$ cat config.mk
export PLATFORM = asap7
export DESIGN_NAME = k2_fetch_unit
export DESIGN_NICKNAME = d
export VERILOG_FILES = /design/src/rtl/k2_fetch_unit.sv
export SDC_FILE = /design/constraint.sdc
export NUM_CORES = 1
export LEC_CHECK = 0
export BUFFER_PORTS_ARGS = -buffer_cell BUFx4_ASAP7_75t_R
export CORE_UTILIZATION = 40
export CORNER = TC
export DETAILED_ROUTE_END_ITERATION = 16
export GPL_TIMING_DRIVEN = 0
export HOLD_SLACK_MARGIN = 12.0
export PLACE_DENSITY_LB_ADDON = 0.1
export SLEW_MARGIN = 20
export SYNTH_ARGS = -nofsm -noshare
export SYNTH_HDL_FRONTEND = slang
export SYNTH_SLANG_ARGS = --single-unit
$ cat constraint.sdc
# times in ps, capacitances in fF
create_clock -name clk -period 695 [get_ports clk]
set_clock_uncertainty 15 [all_clocks]
set_input_delay 104.25 -clock clk [delete_from_list [all_inputs] [get_ports clk]]
set_output_delay 104.25 -clock clk [all_outputs]
set_load 1 [all_outputs]
$ cat src/rtl/k2_fetch_unit.sv
// Purpose: instruction fetch unit (PC, IR and a run/step/halt FSM) for a program ROM.
// Latency: one cycle from pc to ir; the ROM is read combinationally at address pc.
// Backpressure: stall freezes pc/ir/ir_pc/ir_valid; a jump still redirects while stalled.
//
// Optional feature: define K2_FETCH_STEP_EN to enable single-step mode (STEP state, step input).
// Without it, step is ignored and state never reads 2.
//
// Ports:
//   clk, rst            single clock, asynchronous active-high reset
//   start, stop, step   control pulses (run / halt request / single fetch)
//   stall               downstream not ready; hold fetch state
//   jmp_valid, jmp_addr redirect request and target
//   inst_in             ROM data for address pc
//   pc                  program counter, drives the ROM address
//   ir, ir_valid, ir_pc fetched instruction, valid flag and its source address
//   state               FSM state: IDLE=0, RUN=1, STEP=2, HALT=3
module k2_fetch_unit #(
    parameter int ADDR_W = 4,
    parameter int INST_W = 8
) (
    input  logic              clk,
    input  logic              rst,
    input  logic              start,
    input  logic              stop,
    input  logic              step,
    input  logic              stall,
    input  logic              jmp_valid,
    input  logic [ADDR_W-1:0] jmp_addr,
    input  logic [INST_W-1:0] inst_in,
    output logic [ADDR_W-1:0] pc,
    output logic [INST_W-1:0] ir,
    output logic              ir_valid,
    output logic [ADDR_W-1:0] ir_pc,
    output logic [1:0]        state
);

    typedef enum logic [1:0] {
        S_IDLE = 2'd0,
        S_RUN  = 2'd1,
        S_STEP = 2'd2,
        S_HALT = 2'd3
    } state_t;

    state_t cur_st;
    state_t nxt_st;
    logic   step_req;
    logic   active;

`ifdef K2_FETCH_STEP_EN
    assign step_req = step;
`else
    // Single-step mode is compiled out; step is deliberately left unconnected.
    logic step_unused;
    assign step_unused = step;
    assign step_req    = 1'b0;
`endif

    // Fetch/redirect only happen while running or stepping.
    assign active = (cur_st == S_RUN) || (cur_st == S_STEP);

    always_ff @(posedge clk or posedge rst) begin
        if (rst) begin
            cur_st <= S_IDLE;
        end else begin
            cur_st <= nxt_st;
        end
    end

    always_comb begin
        nxt_st = cur_st;
        case (cur_st)
            S_IDLE: begin
                if (start) begin
                    nxt_st = S_RUN;
                end else if (step_req) begin
                    nxt_st = S_STEP;
                end
            end
            // stop beats a simultaneous start while running.
            S_RUN: begin
                if (stop) begin
                    nxt_st = S_HALT;
                end
            end
            // The step ends when its fetch commits or a jump consumes it.
            S_STEP: begin
                if (jmp_valid || !stall) begin
                    nxt_st = S_IDLE;
                end
            end
            S_HALT: begin
                if (start) begin
                    nxt_st = S_RUN;
                end
            end
            default: nxt_st = S_IDLE;
        endcase
    end

    always_ff @(posedge clk or posedge rst) begin
        if (rst) begin
            pc       <= '0;
            ir       <= '0;
            ir_pc    <= '0;
            ir_valid <= 1'b0;
        end else if (active) begin
            if (jmp_valid) begin
                // Redirect flushes the wrong-path instruction; ir/ir_pc keep stale data.
                pc       <= jmp_addr;
                ir_valid <= 1'b0;
            end else if (!stall) begin
                ir       <= inst_in;
                ir_pc    <= pc;
                ir_valid <= 1'b1;
                pc       <= pc + ADDR_W'(1);
            end
        end else begin
            ir_valid <= 1'b0;
        end
    end

    assign state = cur_st;

endmodule

==> impl_metrics.sql <==
INSERT INTO impl_metrics (metric_group, metric, value, unit) VALUES
('global_route', 'top_usage_layer', 'M2', ''),
('clock_network', 'clkSlewWorstSetupHoldPaths', '32', 'ps'),
('clock_network', 'hold_buffers', '0', ''),
('critical_path', 'critical_path_required', '576', 'ps'),
('min_path', 'capture_endpoint_of_the_worst_hold_path', 'ir_valid$_DFFE_PP0P_', ''),
('timing', 'tightest_slew', '161', 'ps'),
('global_route', 'first_global_vias', '996', ''),
('global_route', 'global_route.usage.m2', '11.9', '%'),
('critical_path', 'worst_r2r_path_depth', '6', ''),
('route', 'drt.antenna.violating_nets', '0', ''),
('global_route', 'grt_max_degree', '20', ''),
('route', 'detailedRoute.firstPassIterationCount', '2', ''),
('yosys', 'synthesis.area', '13.9', 'µm²'),
('floorplan', 'ios', '38', ''),
('route', 'post_drt_wl_per_cell', '1.39', 'µm'),
('yosys', 'synth.distinct_cells', '20', ''),
('min_path', 'holdCritStartpoint', 'ir_valid$_DFFE_PP0P_', ''),
('timing', 'finalSetupTns', '0', 'ps'),
('power_and_ir_drop', 'power.density_cell_area', '6260', 'nW/µm²'),
('critical_path', 'startpoint_type', 'flop', ''),
('route', 'detail_route.iter0.violations', '13', ''),
('yosys', 'yosysWarnings', '1', ''),
('power_and_ir_drop', 'cellLeakagePower', '13.9', 'nW'),
('route', 'm3_wl_post_dr', '129', 'µm'),
('route', 'm2Wirelength', '93', 'µm'),
('critical_path', 'critPathArrivalTime', '180', 'ps'),
('timing', 'hold_violations', '0', ''),
('floorplan', 'initial_util', '41.9', '%'),
('global_route', 'groute.usage.overall', '5.89', '%'),
('finish', 'diodes', '0', ''),
('clock_network', 'cts.sinks', '19', ''),
('floorplan', 'die_height', '7.88', 'µm'),
('min_path', 'holdCritPathClass', 'flop to flop', ''),
('timing', 'min_period', '299', 'ps'),
('floorplan', 'placement_rows', '21', ''),
('critical_path', 'r2r-start', 'state[1]$_DFFE_PP0P_', ''),
('critical_path', 'worstSetupEndpointType', 'primary output', ''),
('run_status', 'outcome', 'complete, no violations', ''),
('yosys', 'synth-seq-area-share', '52.0', '%'),
('route', 'm4RoutedLength', '30', 'µm'),
('timing', 'max_clock_freq', '3340', 'MHz'),
('clock_network', 'cts_repair_resize_count', '0', ''),
('timing', 'tightest_slew_margin_relative_to_the_limit', '49.8', '%'),
('critical_path', 'critical_path_class', 'flop to primary output', ''),
('clock_network', 'cts-root-buf', 'BUFx2_ASAP7_75t_R', ''),
('finish', 'post_route_cells_drive_above_1_share', '38.8', '%'),
('floorplan', 'coreArea', '33.1', 'µm²'),
('finish', 'area.growth.synth_to_final', '42.4', '%'),
('critical_path', 'critical_path.reg2reg.endpoint', 'ir_pc[3]$_DFFE_PP0P_', ''),
('critical_path', 'critPathMaxFanout', '5', ''),
('timing', 'rsz_0062_raised_after_global_routing', 'no', ''),
('clock_network', 'cts.path.max_buffers', '2', ''),
('place', 'place_congestion', '0.480', ''),
('global_route', 'grt.m3_usage', '11.7', '%'),
('timing', 'maxSlewViolCount', '0', ''),
('finish', 'layout_commonest_cell', 'BUFx4_ASAP7_75t_R', ''),
('floorplan', 'die_area', '62.2', 'µm²'),
('yosys', 'synth_seq_cells', '19', ''),
('yosys', 'post_synth_inst_count', '95', ''),
('global_route', 'globalRouteOverflowTotal', '0', ''),
('place', 'io_buffers', '35', ''),
('clock_network', 'clk-insertion-delay-late', '45', 'ps'),
('clock_network', 'tritoncts.num_buffers', '3', ''),
('route', 'vias', '992', ''),
('route', 'drc_errors_left', '0', ''),
('finish', 'num-nets-final', '172', ''),
('run', 'number_of_max_capacitance_violations_reported', '0', ''),
('clock_network', 'tritoncts', 'done', ''),
('clock_network', 'h_tree_levels', '1', ''),
('timing', 'final.period_utilization', '43.0', '%'),
('route', 'routed_via_density', '5.11', ''),
('global_route', 'gr-usage-m4', '2.85', '%'),
('yosys', 'synth_area_per_cell', '0.146', 'µm²'),
('global_route', 'grt_pass1_wl', '450', 'µm'),
('clock_network', 'post_cts.repair.setup_buffers', '0', ''),
('min_path', 'hold-path-cell-count', '1', ''),
('timing', 'holdWs', '48.4', 'ps'),
('place', 'detailed_place_hpwl', '218', 'µm'),
('timing', 'timing.final.setup_violations', '0', ''),
('critical_path', 'rrSetupSlack', '430', 'ps'),
('finish', 'layout.cells.most_common_list', 'BUFx4_ASAP7_75t_R, INVx1_ASAP7_75t_R, DFFASRHQNx1_ASAP7_75t_R, TIEHIx1_ASAP7_75t_R, NAND2x1_ASAP7_75t_R', ''),
('floorplan', 'fp.dieW', '7.88', 'µm'),
('power_and_ir_drop', 'worst_ir_drop_vdd', '3450', 'µV'),
('route', 'routed_wirelength', '270', 'µm');
-- worst max-delay path by stage --
stage                               startpoint              endpoint  slack, ps
final                     state[0]$_DFFE_PP0P_              state[0]        396
after global routing         pc[2]$_DFFE_PP0P_                 pc[2]        386
after CTS                    pc[2]$_DFFE_PP0P_                 pc[2]        393
after detailed placement                 stall     ir[0]$_DFFE_PP0P_        417
after global placement                   stall     ir[7]$_DFFE_PP0P_        418
after floorplan                      jmp_valid  ir_pc[3]$_DFFE_PP0P_        429
-- where the power goes --
group | switching, mW | internal (mW) | leakage (nW)
clock network | 0.00957 | 0.00588 | 0.273
registers | 0.00873 | 0.0449 | 3.51
logic | 0.0207 | 0.0337 | 10.1
total | 0.0390 | 0.0846 | 13.9
-- critical path, stage by stage (launching register included) --
cell,delay (ps)
DFFASRHQNx1_ASAP7_75t_R,72
INVx1_ASAP7_75t_R,29
BUFx4_ASAP7_75t_R,33
-- logic make-up (layout without fill, tap and decap cells) --
logic type / after synthesis / in the layout / synth area share (%)
flip-flops: 19 / 19 / 52.0
AO/OA/AOI/OAI: 28 / 28 / 22.3
buffers and inverters: 25 / 64 / 10.8
other: 1 / 19 / 0.316
XOR/XNOR: 1 / 1 / 1.26
AND/OR/NAND/NOR: 21 / 21 / 13.3
-- state kept, by name, indices dropped and copies added (netlist names) --
register / count
ir: 8
ir_pc: 4
pc: 4
state: 2
ir_valid: 1
-- synth_stat cells --
| library cell | n | area (µm²) |
|---|---|---|
| AND2x2_ASAP7_75t_R | 2 | 0.175 |
| AO21x1_ASAP7_75t_R | 5 | 0.437 |
| AO22x1_ASAP7_75t_R | 3 | 0.394 |
| AO32x1_ASAP7_75t_R | 2 | 0.233 |
| AOI211x1_ASAP7_75t_R | 1 | 0.175 |
| AOI21x1_ASAP7_75t_R | 1 | 0.117 |
| AOI22x1_ASAP7_75t_R | 1 | 0.146 |
| BUFx12f_ASAP7_75t_R | 1 | 0.262 |
| BUFx3_ASAP7_75t_R | 2 | 0.175 |
| BUFx6f_ASAP7_75t_R | 1 | 0.146 |
| DFFASRHQNx1_ASAP7_75t_R | 19 | 7.20 |
| INVx1_ASAP7_75t_R | 21 | 0.919 |
| NAND2x1_ASAP7_75t_R | 15 | 1.31 |
| NOR2x1_ASAP7_75t_R | 2 | 0.175 |
| OA211x2_ASAP7_75t_R | 1 | 0.117 |
| OA21x2_ASAP7_75t_R | 13 | 1.33 |
| OAI22x1_ASAP7_75t_R | 1 | 0.146 |
| OR3x1_ASAP7_75t_R | 2 | 0.175 |
| TIEHIx1_ASAP7_75t_R | 1 | 0.0437 |
| XNOR2x1_ASAP7_75t_R | 1 | 0.175 |
-- per-layer routing --
layer | vias up | share of wire [%]
M1 | 392 | -
M7 | - | 0
M6 | 0 | 0
M3 | 66 | 48
M5 | 0 | 6.7
M2 | 513 | 34
M4 | 21 | 11
-- cell type report --
| cell class | count | area (µm²) |
|---|---|---|
| tap | 42 | 1.22 |
| sequential | 19 | 7.20 |
| fill | 188 | 13.3 |
| tie | 19 | 0.831 |
| inverter | 21 | 0.919 |
| buffer | 4 | 0.583 |
| clock buffer | 4 | 0.292 |
| timing repair buffer | 35 | 3.57 |
| multi-input combinational | 50 | 5.10 |
-- metrics by stage --
| step | power (mW) | cells | setup slack (ps) | cell area [µm²] | util (%) |
|---|---|---|---|---|---|
| detailed placement | 0.110 | 190 | 417 | 19.4 | 58.8 |
| floorplan | 0.0855 | 113 | 429 | 14.6 | - |
| finish | 0.124 | 194 | 396 | 19.7 | 59.7 |
| CTS | 0.125 | 194 | 393 | 19.7 | 59.7 |
| global route | 0.129 | 194 | 386 | 19.7 | 59.7 |
| global placement | 0.109 | 190 | 418 | 19.4 | 58.8 |
Power figures use the tool's default switching activity.
